This run uses the IHP SG13G2 PDK with a modified .lib file. The gates' delay, capacitance and power values were changed, so the results differ from those of the original IHP SG13G2. The other PDK files (.lef, .gds, wire RC) are unchanged.

**src/rtl/ram_arb_pkg.sv**
```systemverilog
// rtl/ram_arb_pkg.sv - shared FSM encoding and port indices for the two-port RAM arbiter
package ram_arb_pkg;

    typedef enum logic [1:0] {
        IDLE  = 2'd0,
        ISSUE = 2'd1,
        WAIT  = 2'd2
    } state_t;

    localparam logic PORT_IFETCH = 1'b0;
    localparam logic PORT_DATA   = 1'b1;

    function automatic logic [1:0] port_onehot(input logic port);
        return port ? 2'b10 : 2'b01;
    endfunction

endpackage

```
**src/rtl/ram_arb_grant.sv**
```systemverilog
// rtl/ram_arb_grant.sv - combinational one-hot grant from the two request valids and the last-grant bit
module ram_arb_grant
    import ram_arb_pkg::*;
(
    input  logic [1:0] valid,
    input  logic       last_grant,
    output logic [1:0] grant
);

    // On contention the port that did not win last time gets the grant.
    always_comb begin
        grant = 2'b00;
        case (valid)
            2'b01:   grant = port_onehot(PORT_IFETCH);
            2'b10:   grant = port_onehot(PORT_DATA);
            2'b11:   grant = port_onehot(~last_grant);
            default: grant = 2'b00;
        endcase
    end

endmodule

```
**src/rtl/ram_arbiter.sv**
```systemverilog
// rtl/ram_arbiter.sv - two-master request sequencer in front of a single-port RAM; RAM_ARB_RR_EN selects round-robin arbitration
module ram_arbiter
    import ram_arb_pkg::*;
#(
    parameter int DATA_WIDTH = 8,
    parameter int ADDR_WIDTH = 4
) (
    input  logic                  i_clk,
    input  logic                  i_reset,

    input  logic                  i_req0_valid,
    input  logic                  i_req0_write,
    input  logic [ADDR_WIDTH-1:0] i_req0_address,
    input  logic [DATA_WIDTH-1:0] i_req0_data,
    output logic                  o_req0_ready,
    output logic                  o_rsp0_valid,
    output logic [DATA_WIDTH-1:0] o_rsp0_data,

    input  logic                  i_req1_valid,
    input  logic                  i_req1_write,
    input  logic [ADDR_WIDTH-1:0] i_req1_address,
    input  logic [DATA_WIDTH-1:0] i_req1_data,
    output logic                  o_req1_ready,
    output logic                  o_rsp1_valid,
    output logic [DATA_WIDTH-1:0] o_rsp1_data,

    output logic                  o_ram_read,
    output logic                  o_ram_write,
    output logic [ADDR_WIDTH-1:0] o_ram_address,
    output logic [DATA_WIDTH-1:0] o_ram_data,
    input  logic                  i_ram_done,
    input  logic [DATA_WIDTH-1:0] i_ram_data
);

    state_t                  state;
    logic                    owner;
    logic                    cur_write;
    logic [1:0]              req_valid;
    logic [1:0]              grant;
    logic                    last_grant;
    logic                    grant_port;
    logic                    handshake;
    logic                    sel_write;
    logic [ADDR_WIDTH-1:0]   sel_address;
    logic [DATA_WIDTH-1:0]   sel_data;

    assign req_valid = {i_req1_valid, i_req0_valid};

`ifdef RAM_ARB_RR_EN
    // Reset value makes port 0 the winner of the first contended grant.
    always_ff @(posedge i_clk) begin
        if (i_reset) begin
            last_grant <= PORT_DATA;
        end else if (handshake) begin
            last_grant <= grant_port;
        end
    end
`else
    assign last_grant = PORT_DATA;
`endif

    ram_arb_grant u_grant (
        .valid      (req_valid),
        .last_grant (last_grant),
        .grant      (grant)
    );

    assign o_req0_ready = (state == IDLE) & grant[PORT_IFETCH];
    assign o_req1_ready = (state == IDLE) & grant[PORT_DATA];
    assign handshake    = o_req0_ready | o_req1_ready;
    assign grant_port   = grant[PORT_DATA];

    assign sel_write   = grant_port ? i_req1_write   : i_req0_write;
    assign sel_address = grant_port ? i_req1_address : i_req0_address;
    assign sel_data    = grant_port ? i_req1_data    : i_req0_data;

    // Strobes are registered on the handshake edge so they are high exactly while state is ISSUE.
    always_ff @(posedge i_clk) begin
        if (i_reset) begin
            state         <= IDLE;
            owner         <= PORT_IFETCH;
            cur_write     <= 1'b0;
            o_ram_read    <= 1'b0;
            o_ram_write   <= 1'b0;
            o_ram_address <= '0;
            o_ram_data    <= '0;
            o_rsp0_valid  <= 1'b0;
            o_rsp1_valid  <= 1'b0;
            o_rsp0_data   <= '0;
            o_rsp1_data   <= '0;
        end else begin
            o_ram_read   <= 1'b0;
            o_ram_write  <= 1'b0;
            o_rsp0_valid <= 1'b0;
            o_rsp1_valid <= 1'b0;
            case (state)
                IDLE: begin
                    if (handshake) begin
                        owner         <= grant_port;
                        cur_write     <= sel_write;
                        o_ram_address <= sel_address;
                        o_ram_data    <= sel_data;
                        o_ram_read    <= ~sel_write;
                        o_ram_write   <= sel_write;
                        state         <= ISSUE;
                    end
                end
                ISSUE: begin
                    state <= WAIT;
                end
                WAIT: begin
                    if (i_ram_done) begin
                        state <= IDLE;
                        if (owner == PORT_DATA) begin
                            o_rsp1_valid <= 1'b1;
                            if (!cur_write) begin
                                o_rsp1_data <= i_ram_data;
                            end
                        end else begin
                            o_rsp0_valid <= 1'b1;
                            if (!cur_write) begin
                                o_rsp0_data <= i_ram_data;
                            end
                        end
                    end
                end
                default: begin
                    state <= IDLE;
                end
            endcase
        end
    end

endmodule
```
**config.mk**
```make
export PLATFORM = ihp-sg13g2
export DESIGN_NAME = ram_arbiter
export DESIGN_NICKNAME = d
export VERILOG_FILES = /design/src/rtl/ram_arb_pkg.sv /design/src/rtl/ram_arb_grant.sv /design/src/rtl/ram_arbiter.sv
export SDC_FILE = /design/constraint.sdc
export NUM_CORES = 1
export LEC_CHECK = 0
export BUFFER_PORTS_ARGS = -buffer_cell sg13g2_buf_2
export CAP_MARGIN = 20
export CORE_UTILIZATION = 40
export DETAILED_ROUTE_END_ITERATION = 8
export GPL_TIMING_DRIVEN = 1
export LIB_FILES = /design/modified/sg13g2_stdcell_typ_1p20V_25C.lib
export PLACE_DENSITY = 0.79
export SLEW_MARGIN = 0
export SYNTH_ARGS = -nofsm -noshare
export SYNTH_HDL_FRONTEND = slang
export SYNTH_SLANG_ARGS = --single-unit
```
**constraint.sdc**
```tcl
create_clock -name i_clk -period 1.3 [get_ports i_clk]
set_input_delay 0 -clock i_clk [delete_from_list [all_inputs] [get_ports i_clk]]
set_output_delay 0 -clock i_clk [all_outputs]
set_load 0.01 [all_outputs]
```
**ihp-sg13g2_excerpts/config.mk**
```make
# Excerpt of ihp-sg13g2/config.mk
# A value set with ?= is a default, which the design's own settings replace.
export DONT_USE_CELLS += \
sg13g2_lgcp_1 \
sg13g2_sighold \
sg13g2_slgcp_1 \
sg13g2_dfrbp_2
export IO_PLACER_V ?= Metal2
export IO_PLACER_H ?= Metal3
export CORE_MARGIN ?= 17.5
export PLACE_DENSITY ?= 0.65
export MIN_ROUTING_LAYER    ?= Metal2
export MAX_ROUTING_LAYER    ?= Metal5
```
**ihp-sg13g2_excerpts/tech.lef**
```lef
# Excerpt of ihp-sg13g2/lef/sg13g2_tech.lef
LAYER Metal1
  TYPE ROUTING ;
  DIRECTION HORIZONTAL ;
  PITCH 0.42 ;
  WIDTH 0.16 ;
END Metal1
LAYER Metal2
  TYPE ROUTING ;
  DIRECTION VERTICAL ;
  PITCH 0.48 ;
  WIDTH 0.20 ;
END Metal2
LAYER Metal3
  TYPE ROUTING ;
  DIRECTION HORIZONTAL ;
  PITCH 0.42 ;
  WIDTH 0.20 ;
END Metal3
LAYER Metal4
  TYPE ROUTING ;
  DIRECTION VERTICAL ;
  PITCH 0.48 ;
  WIDTH 0.20 ;
END Metal4
LAYER Metal5
  TYPE ROUTING ;
  DIRECTION HORIZONTAL ;
  PITCH 0.42 ;
  WIDTH 0.20 ;
END Metal5
# Excerpt of ihp-sg13g2/lef/sg13g2_stdcell.lef
SITE CoreSite
  CLASS CORE ;
  SIZE 0.48 BY 3.78 ;
END CoreSite
```
**ihp-sg13g2_excerpts/setRC.tcl**
```tcl
# Excerpt of ihp-sg13g2/setRC.tcl
# kohm/um and pF/um, for estimates until the routed wires are extracted.
set_layer_rc -layer Metal2 -resistance 2.53519E-03 -capacitance 1.69121E-04
set_layer_rc -layer Metal3 -resistance 1.54329E-03 -capacitance 1.82832E-04
set_layer_rc -layer Metal4 -resistance 6.31424E-04 -capacitance 1.66454E-04
set_layer_rc -layer Metal5 -resistance 6.84051E-04 -capacitance 8.57431E-05
set_wire_rc -signal -resistance 2.07259E-03 -capacitance 1.73072E-04
set_wire_rc -clock -resistance 2.48603E-03 -capacitance 1.44812E-04
```
**ihp-sg13g2_excerpts/modified/cells.lib**
```liberty
/* Modified .lib (not the original IHP SG13G2 values) */
/* An excerpt, not the whole library; the values are the modified ones that the flow read. Cells:
   for some kinds of gate, the type with the most total area after synthesis. It also covers part of
   the worst setup path after synthesis. Some of that path's arcs have their delay table, with only
   the index points near the path's slews and loads. Further tables are examples, with their first
   few index points only. Everything else is left out. */
/* /design/modified/sg13g2_stdcell_typ_1p20V_25C.lib (modified) */
library (sg13g2_stdcell_typ_1p20V_25C) {
  delay_model : table_lookup;
  capacitive_load_unit (1,pf);
  leakage_power_unit : "1pW";
  time_unit : "1ns";
  voltage_unit : "1V";
  nom_voltage : 1.2;
  power_lut_template (POWER_7x7ds1) {
    variable_1 : input_transition_time;
    variable_2 : total_output_net_capacitance;
  }
  lu_table_template (TIMING_DELAY_7x7ds1) {
    variable_1 : input_net_transition;
    variable_2 : total_output_net_capacitance;
  }
  power_lut_template (passive_POWER_7x1ds1) {
    variable_1 : input_transition_time;
  }
  cell (sg13g2_a21oi_1) {
    area : 9.072;
    cell_leakage_power : 165.992;
    pin (Y) {
      direction : "output";
      function : "!((A1*A2)+B1)";
      timing () {
        related_pin : "A2";
        timing_sense : negative_unate;
        timing_type : combinational;
        cell_fall (TIMING_DELAY_7x7ds1) {
          index_1 ("0.0186, 0.0966, 0.174");
          index_2 ("0.001, 0.0234");
          values ( \
            "0.0520344, 0.164509", \
            "0.086305, 0.208944", \
            "0.108833, 0.247428" \
          );
        }
      }
      internal_power () {
        related_pin : "B1";
        rise_power (POWER_7x7ds1) {
          index_1 ("0.0186, 0.0966, 0.174");
          index_2 ("0.001, 0.0234, 0.039");
          values ( \
            "0.00271188, 0.00325296, 0.00320304", \
            "0.00264, 0.00295201, 0.00301009", \
            "0.00282622, 0.00285944, 0.0029314" \
          );
        }
      }
    }
    pin (A1) {
      direction : "input";
      capacitance : 0.00334545;
      rise_capacitance : 0.00331437;
      fall_capacitance : 0.00337653;
    }
    pin (A2) {
      direction : "input";
      capacitance : 0.00338493;
      rise_capacitance : 0.00343636;
      fall_capacitance : 0.00333351;
    }
    pin (B1) {
      direction : "input";
      capacitance : 0.0031949;
      rise_capacitance : 0.00327317;
      fall_capacitance : 0.00311665;
    }
  }
  cell (sg13g2_and2_1) {
    area : 9.072;
    cell_leakage_power : 170.636;
    pin (X) {
      direction : "output";
      function : "(A*B)";
      timing () {
        related_pin : "A";
        timing_sense : positive_unate;
        timing_type : combinational;
        cell_rise (TIMING_DELAY_7x7ds1) {
          index_1 ("0.0186, 0.0966, 0.174");
          index_2 ("0.001, 0.0234, 0.039");
          values ( \
            "0.0636456, 0.129679, 0.171634", \
            "0.0945477, 0.161515, 0.203397", \
            "0.114827, 0.182587, 0.224686" \
          );
        }
      }
    }
    pin (A) {
      direction : "input";
      capacitance : 0.00294937;
      rise_capacitance : 0.00295147;
      fall_capacitance : 0.00294726;
    }
    pin (B) {
      direction : "input";
      capacitance : 0.0029419;
      rise_capacitance : 0.00300382;
      fall_capacitance : 0.00287998;
    }
  }
  cell (sg13g2_buf_1) {
    area : 7.2576;
    cell_leakage_power : 81.6346;
    pin (X) {
      direction : "output";
      function : "A";
    }
    pin (A) {
      direction : "input";
      capacitance : 0.00296504;
      rise_capacitance : 0.00300348;
      fall_capacitance : 0.00292661;
    }
  }
  cell (sg13g2_buf_4) {
    area : 14.5152;
    pin (X) {
      direction : "output";
      function : "A";
      timing () {
        related_pin : "A";
        timing_sense : positive_unate;
        timing_type : combinational;
        cell_fall (TIMING_DELAY_7x7ds1) {
          index_1 ("0.0186, 0.0966");
          index_2 ("0.001, 0.0936");
          values ( \
            "0.0562001, 0.113981", \
            "0.0898606, 0.14855" \
          );
        }
      }
    }
    pin (A) {
      direction : "input";
      capacitance : 0.00484982;
      rise_capacitance : 0.00505555;
      fall_capacitance : 0.00464409;
    }
  }
  cell (sg13g2_dfrbpq_1) {
    area : 48.9888;
    cell_leakage_power : 602.409;
    pin (Q) {
      direction : "output";
      function : "IQ";
      timing () {
        related_pin : "CLK";
        timing_sense : non_unate;
        timing_type : rising_edge;
        cell_rise (TIMING_DELAY_7x7ds1) {
          index_1 ("0.0186, 0.0966, 0.174");
          index_2 ("0.001, 0.0234");
          values ( \
            "0.221963, 0.31461", \
            "0.275314, 0.368777", \
            "0.311764, 0.405055" \
          );
        }
      }
    }
    pin (CLK) {
      direction : "input";
      capacitance : 0.0026312;
      rise_capacitance : 0.00282088;
      fall_capacitance : 0.00240989;
      internal_power () {
        rise_power (passive_POWER_7x1ds1) {
          index_1 ("0.0186, 0.0966");
          values ( \
            "0.00894791, 0.00863501" \
          );
        }
      }
    }
    pin (D) {
      direction : "input";
      capacitance : 0.00134864;
      rise_capacitance : 0.00133905;
      fall_capacitance : 0.00135823;
    }
    pin (RESET_B) {
      direction : "input";
      capacitance : 0.00483233;
      rise_capacitance : 0.00484176;
      fall_capacitance : 0.00482446;
    }
    ff (IQ,IQN) {
      clear : "RESET_B'";
      clocked_on : "CLK";
      next_state : "D";
    }
  }
  cell (sg13g2_inv_1) {
    area : 5.4432;
    cell_leakage_power : 97.655;
    pin (Y) {
      direction : "output";
      function : "!(A)";
      timing () {
        related_pin : "A";
        timing_sense : negative_unate;
        timing_type : combinational;
        cell_rise (TIMING_DELAY_7x7ds1) {
          index_1 ("0.0186, 0.0966");
          index_2 ("0.001, 0.0234");
          values ( \
            "0.0197421, 0.081501", \
            "0.0382401, 0.122284" \
          );
        }
      }
    }
    pin (A) {
      direction : "input";
      capacitance : 0.00318287;
      rise_capacitance : 0.00324031;
      fall_capacitance : 0.00312544;
    }
  }
  cell (sg13g2_mux2_1) {
    area : 18.144;
    cell_leakage_power : 206.925;
    pin (X) {
      direction : "output";
      function : "(!S*A0)+(S*A1)";
      timing () {
        related_pin : "A0";
        timing_sense : positive_unate;
        timing_type : combinational;
        cell_rise (TIMING_DELAY_7x7ds1) {
          index_1 ("0.0186, 0.0966");
          index_2 ("0.001, 0.0234, 0.039");
          values ( \
            "0.0699862, 0.132546, 0.171869", \
            "0.101446, 0.1643, 0.203709" \
          );
        }
      }
      internal_power () {
        related_pin : "S";
        rise_power (POWER_7x7ds1) {
          index_1 ("0.0186, 0.0966, 0.174");
          index_2 ("0.001, 0.0234");
          values ( \
            "0.0104383, 0.010876", \
            "0.0103332, 0.0107487", \
            "0.0102974, 0.0106314" \
          );
        }
      }
    }
    pin (A0) {
      direction : "input";
      capacitance : 0.00258591;
      rise_capacitance : 0.0026254;
      fall_capacitance : 0.00254641;
    }
    pin (A1) {
      direction : "input";
      capacitance : 0.00268269;
      rise_capacitance : 0.00272202;
      fall_capacitance : 0.00264336;
    }
    pin (S) {
      direction : "input";
      capacitance : 0.00469679;
      rise_capacitance : 0.00473983;
      fall_capacitance : 0.00465375;
    }
  }
  cell (sg13g2_nand2_1) {
    area : 7.2576;
    cell_leakage_power : 108.057;
    pin (Y) {
      direction : "output";
      function : "!(A*B)";
    }
    pin (A) {
      direction : "input";
      capacitance : 0.00305909;
      rise_capacitance : 0.0031033;
      fall_capacitance : 0.00301487;
    }
    pin (B) {
      direction : "input";
      capacitance : 0.00315681;
      rise_capacitance : 0.00328179;
      fall_capacitance : 0.00303181;
    }
  }
  cell (sg13g2_nand2_2) {
    area : 10.8864;
    pin (Y) {
      direction : "output";
      function : "!(A*B)";
      timing () {
        related_pin : "A";
        timing_sense : negative_unate;
        timing_type : combinational;
        cell_fall (TIMING_DELAY_7x7ds1) {
          index_1 ("0.0186, 0.0966");
          index_2 ("0.001, 0.0468");
          values ( \
            "0.0424713, 0.196585", \
            "0.0744562, 0.259924" \
          );
        }
      }
    }
    pin (A) {
      direction : "input";
      capacitance : 0.00592712;
      rise_capacitance : 0.00602527;
      fall_capacitance : 0.00582897;
    }
    pin (B) {
      direction : "input";
      capacitance : 0.00605592;
      rise_capacitance : 0.00630945;
      fall_capacitance : 0.00580239;
    }
  }
  cell (sg13g2_nor4_2) {
    area : 21.7728;
    cell_leakage_power : 305.289;
    pin (Y) {
      direction : "output";
      function : "!(A+B+C+D)";
      timing () {
        related_pin : "A";
        timing_sense : negative_unate;
        timing_type : combinational;
        cell_rise (TIMING_DELAY_7x7ds1) {
          index_1 ("0.0186, 0.0966, 0.174");
          index_2 ("0.001, 0.0468");
          values ( \
            "0.11454, 0.397697", \
            "0.14076, 0.424484", \
            "0.157913, 0.444604" \
          );
        }
      }
    }
    pin (A) {
      direction : "input";
      capacitance : 0.00598924;
      rise_capacitance : 0.00592004;
      fall_capacitance : 0.00605842;
    }
    pin (B) {
      direction : "input";
      capacitance : 0.00594585;
      rise_capacitance : 0.0059278;
      fall_capacitance : 0.00596388;
    }
    pin (C) {
      direction : "input";
      capacitance : 0.00589894;
      rise_capacitance : 0.00592816;
      fall_capacitance : 0.00586973;
    }
    pin (D) {
      direction : "input";
      capacitance : 0.00575533;
      rise_capacitance : 0.00594743;
      fall_capacitance : 0.00556323;
    }
  }
  cell (sg13g2_or4_2) {
    area : 16.3296;
    cell_leakage_power : 224.512;
    pin (X) {
      direction : "output";
      function : "(A+B+C+D)";
      timing () {
        related_pin : "D";
        timing_sense : positive_unate;
        timing_type : combinational;
        cell_fall (TIMING_DELAY_7x7ds1) {
          index_1 ("0.0966, 0.174");
          index_2 ("0.001, 0.0468");
          values ( \
            "0.344587, 0.514894", \
            "0.387961, 0.558796" \
          );
        }
      }
    }
    pin (A) {
      direction : "input";
      capacitance : 0.00346669;
      rise_capacitance : 0.00348111;
      fall_capacitance : 0.00345226;
    }
    pin (B) {
      direction : "input";
      capacitance : 0.00336843;
      rise_capacitance : 0.00341177;
      fall_capacitance : 0.00332508;
    }
    pin (C) {
      direction : "input";
      capacitance : 0.00332573;
      rise_capacitance : 0.0033915;
      fall_capacitance : 0.00325995;
    }
    pin (D) {
      direction : "input";
      capacitance : 0.00321038;
      rise_capacitance : 0.00335231;
      fall_capacitance : 0.00306847;
    }
  }
  cell (sg13g2_tiehi) {
    area : 7.2576;
    cell_leakage_power : 56.9048;
    pin (L_HI) {
      direction : "output";
      function : "1";
    }
  }
}
```
# results with the modified .lib
-- Word level (Yosys, flattened, before mapping)
Cells that the tools add are included.
- bits in registers: 36
- bits of input ports: 39
- output and inout port bits: 34
- word-level logic and storage cells: 45
- equality and inequality tests: 7
- mux-type cells: 9
- bitwise logic cells: 10
- reduce and logical (&&, ||, !) cells: 8
- operators by type and width (kind ; count):
    $mux W8 ; 1
    $reduce_and A4 Y1 ; 2
    $not A1 Y1 ; 7
    $eq A2 B2 Y1 const B ; 3
    $pmux W2 S3 ; 1
    $reduce_or A3 Y1 ; 2
    $eq A2 B1 Y1 const B ; 2
    $mux W2 ; 2
    $mux W4 ; 1
    $ne A2 B2 Y1 const B ; 2
    $pmux W2 S2 ; 1
    $reduce_and A2 Y1 ; 2
    $mux W1 ; 3
    $and A1 B1 Y1 ; 2
    $logic_not A2 Y1 ; 1
    $reduce_or A2 Y1 ; 1
    $or A1 B1 Y1 ; 1

-- Longest topological paths before layout
- depth after elaboration: 7
- gate-level depth with buffers: 6
- depth with buffers taken out: 4

-- Hierarchy
From an unflattened synthesis, not the netlist that was laid out.
- cell total of the unflattened synthesis: 164
- area, all modules: 3178.8 um^2
- by module, submodules not included (module ; times used ; cells each ; area an instance (um^2) ; seq. area each (um^2)):
    ram_arbiter ; 1 ; 160 ; 3146.2 ; 1763.6
    ram_arb_grant ; 1 ; 4 ; 32.7 ; 0.0

-- Least setup slack after synthesis
OpenSTA, ideal clock, no wires.
- path kind: reg-to-reg
- from: register state[1]
- to: register o_rsp1_data[0]
- library setup time: 183 ps
- data arrival time: 1002 ps
- slack: 115 ps
- stages on the path, launching flop included: 6
- path through: dfrbpq_1 -> nand2_2 -> or4_2 -> buf_4 -> nand2_1 -> a21oi_1
- longest elaborated chain between the ends: 2
- RTL lines (element ; RTL line ; source):
    from (decl) ; ram_arbiter.sv:35 ; state_t state;
    from (signal assigned) ; ram_arbiter.sv:80 ; state <= IDLE;
    from (signal assigned) ; ram_arbiter.sv:105 ; state <= ISSUE;
    from (signal assigned) ; ram_arbiter.sv:109 ; state <= WAIT;
    $eq A2 B2 Y1 ; ram_arbiter.sv:96 ; case (state)
    $reduce_and A4 Y1 (no line) ; n/a ;
    to (signal assigned) ; ram_arbiter.sv:117 ; o_rsp1_data <= i_ram_data;
    to (decl) ; ram_arbiter.sv:25 ; output logic [DATA_WIDTH-1:0] o_rsp1_data,
No other way between the ends.
A chain may end at the register's enable or synchronous reset.

-- Worst setup path in the final report
- from: register state[1]
- to: register o_rsp0_data[5]
- longest elaborated chain between the ends: 2
- RTL lines (element ; RTL line ; source):
    $eq A2 B2 Y1 ; ram_arbiter.sv:96 ;
    $reduce_and A4 Y1 (no line) ; n/a ;
    to (signal assigned) ; ram_arbiter.sv:122 ; o_rsp0_data <= i_ram_data;
    to (decl) ; ram_arbiter.sv:17 ; output logic [DATA_WIDTH-1:0] o_rsp0_data,
No other way between the ends.

-- The excerpt's cells in the synthesized netlist
- instances and area (cell ; count ; total area (um^2)):
    dfrbpq_1 ; 36 ; 1763.6
    mux2_1 ; 13 ; 235.9
    a21oi_1 ; 19 ; 172.4
    nand2_1 ; 23 ; 166.9
    inv_1 ; 16 ; 87.1
    nor4_2 ; 2 ; 43.5
    buf_1 ; 4 ; 29.0
    and2_1 ; 3 ; 27.2
    nand2_2 ; 2 ; 21.8
    or4_2 ; 1 ; 16.3
    buf_4 ; 1 ; 14.5
    tiehi ; 1 ; 7.3
    other types (11) ; 34 ; 353.4
    all cells ; 155 ; 2938.9

-- Slew, load and delay along the worst setup path after synthesis
OpenSTA, ideal clock, no wires.
- path kind: reg-to-reg
- launch clock arrival: 0.0000 ns
- arcs (cell ; arc ; edge in and out ; input slew (ns) ; fanout ; load (pF) ; cell delay (ns) ; arrival at the output (ns)):
    dfrbpq_1 ; CLK -> Q ; rise -> rise ; 0.0000 ; 3 ; 0.0124 ; 0.2562 ; 0.2562
    nand2_2 ; A -> Y ; rise -> fall ; 0.0864 ; 5 ; 0.0199 ; 0.1451 ; 0.4013
    or4_2 ; D -> X ; fall -> fall ; 0.1217 ; 1 ; 0.0046 ; 0.3722 ; 0.7735
    buf_4 ; A -> X ; fall -> fall ; 0.0894 ; 8 ; 0.0242 ; 0.1015 ; 0.8750
    nand2_1 ; B -> Y ; fall -> rise ; 0.0319 ; 1 ; 0.0034 ; 0.0583 ; 0.9333
    a21oi_1 ; A2 -> Y ; rise -> fall ; 0.0532 ; 1 ; 0.0014 ; 0.0691 ; 1.0024
- data arrival time: 1.0024 ns
- data required time: 1.1173 ns
- slack: 0.1149 ns

# results with the modified .lib
==> reports/results.tsv <==
metric	value	unit
area grow syn2layout	41.0	%
CTS tree	built	
fin crit share	94.0	%
Cell Count, Final, Fillers Out	288	
CTS Buf Count	9	
Clock Sinks	36	
# fillers	395	
Max-Cap Viols	0	
startpoint types	flop	
Final ANT Viol Nets	0	
TritonRoute pass-1 iters	4	
1st-iter DRT viols	17	
Detailed Place HPWL	4740	um
drt drc	0	
PwrDens	488	nW/um^2
crit path max fanout	8	
initial antenna violation count	0	
fmax	0.819	GHz
num ports	73	
Yosys warning total	1	
synthesized area	2940	sq um
synth cell count leaders	36 x dfrbpq_1, 23 x nand2_1, 19 x a21oi_1, 16 x inv_1, 13 x mux2_1	
clock tree root buffer cell	buf_4	
Die W	121	um
sequential cell area fraction in the yosys report	60.0	%
Post-Syn Instances	155	
Worst Hold Path Cells	3	
Rel. slew slack	91.0	%
core area	7110	sq um
RSZ-0062 raised after global routing	false	
CTS Buffer Depth	2	
GRT Total Usage	5.90	%
Netlist cell types	23	
reg-to-reg slack, setup	0.08	ns
starting density of the core	41.4	%
routed length per instance	20.4	um
Final Max Slew Viols	0	
Routed Wire Length	5870	um
Max rail drop VDD	0.00249	V
Die Footprint	14600	sq um
DP Cell Count	268	
first-pass GRT wire length	9050	um
worst slew pin tran	0.227	ns
vias per cell	4.67	
final setup TNS	0	ns
Period minus WS final	1.22	ns
Clock Latency Late Sink	0.21	ns
reg2reg path depth	6	
Well Taps	0	
WS Path Type	flop to flop	
main area contributors after synthesis	dfrbpq_1 60%, mux2_1 8.0%, a21oi_1 5.9%, nand2_1 5.7%, a22oi_1 4.4%	
Pleak	203	nW
most numerous cell in the Yosys netlist	dfrbpq_1	
vias in the first global route	1517	
Final setup viols	0	
clock slew at reported path FFs	0.04	ns
largest net degree at the start of global routing	9	
area leader, netlist	dfrbpq_1	
CTS H-tree depth	3	
Ant. Diodes	0	
max-fanout violation count	0	
Rows	22	
fin nets	325	
Critical Path AT	1.25	ns
share of layout cells above drive strength 1	33.3	%
Yosys reg bits	36	
CP Capture Type	flop	
Die H	121	um
Worst Skew	0.00356	ns
Synth top area share	60.0	%
Placer Congestion	0.582	
final hold violations	0	
Hold Path Class	input port to flop	
Mean Syn Cell Area	19.0	sq um
status	complete, no violations	
DR vias	1346	
number of I/O port buffers	72	
Overflow after GRT	0	
Worst Path Required	1.33	ns
Most used DFF post-synth	dfrbpq_1	
flip-flops by register name, indices dropped and copies added (netlist names), 2 cells and up:
| register | cells |
|---|---|
| o_rsp1_data | 8 |
| o_ram_address | 4 |
| state | 2 |
| o_rsp0_data | 8 |
| o_ram_data | 8 |
routing by layer:
layer | up-vias | track usage (%) | wire, um
Metal1 | 781 | - | -
Metal2 | 561 | 12.1 | 2800
Metal3 | 4 | 11.5 | 3070
Metal4 | 0 | 0 | 2
Metal5 | - | 0 | 0
through the flow:
stage               util, %  cell area (sq um)  setup slack, ns  hold slack [ns]  power [mW]
finish                 58.4               4150           0.0785           0.0154        2.02
global route           58.4               4150          0.00337          0.00833        2.12
CTS                    57.8               4100           0.0269        0.0000171        2.04
detailed placement     54.6               3880           0.0156            0.214        1.52
global placement       54.6               3880           0.0909            0.216        1.52
floorplan                 -               3190            0.115           0.0754        1.42
cell type report:
type | instances | area, sq um | area share, %
sequential | 36 | 1770 | 42.6
multi-input combinational | 94 | 1000 | 24.2
timing repair buffer | 93 | 869 | 21.0
tie | 36 | 261 | 6.30
clock buffer | 13 | 160 | 3.85
inverter | 16 | 87.1 | 2.10
report_power, final:
part | switching (mW) | internal (mW) | total, mW
Sequential | 0.0191 | 1.27 | 1.29
Clock | 0.249 | 0.250 | 0.499
Combinational | 0.118 | 0.113 | 0.230
Total | 0.386 | 1.64 | 2.02
layout by cell type, fill, tap and decap left out:
| master | count |
|---|---|
| a22oi_1 | 12 |
| nor2b_2 | 1 |
| nand2_1 | 21 |
| or4_2 | 1 |
| inv_1 | 16 |
| nor4_1 | 2 |
| mux2_1 | 13 |
| buf_4 | 11 |
| nand2_2 | 4 |
| dlygate4sd3_1 | 3 |
| nor4_2 | 2 |
| buf_8 | 1 |
| and2_1 | 3 |
| or2_1 | 1 |
| buf_2 | 75 |
| nor3_1 | 2 |
| tiehi | 36 |
| and3_1 | 1 |
| buf_1 | 16 |
| dfrbpq_1 | 35 |
| dfrbpq_2 | 1 |
| a21oi_1 | 19 |
| a21o_1 | 1 |
| nor2_1 | 3 |
| nand2b_1 | 8 |
repair_timing:
item | in CTS | in global routing
setup buffers | 1 | 3
endpoints found under the hold margin | 2 | 0
pin swaps | 1 | 4
hold buffers | 3 | 0
endpoints found under the setup margin | 5 | 12
gates resized for setup | 1 | 7
worst max-delay path, cell delays in order, from the launching register on:
cell and delay, ns:
dfrbpq_2 0.28, nand2_2 0.10, buf_2 0.09, nor4_2 0.20, buf_4 0.17, nand2b_1 0.12
a21oi_1 0.08
kinds of logic after synthesis:
logic type	after synthesis	share of synthesized area [%]
flops	36	60.0
buf+inv	24	5.87
mux	13	8.03
other cells	1	0.247
simple gates	49	15.1
compound gates	32	10.7
worst paths after layout:
check | from | endpoint
max reg2reg | state[1] | o_rsp0_data[5]
min reg2reg | owner | o_rsp1_valid
max | state[1] | o_rsp0_data[5]
min | i_ram_data[3] | o_rsp1_data[3]
Note: power is estimated with default switching activity, not from simulation.
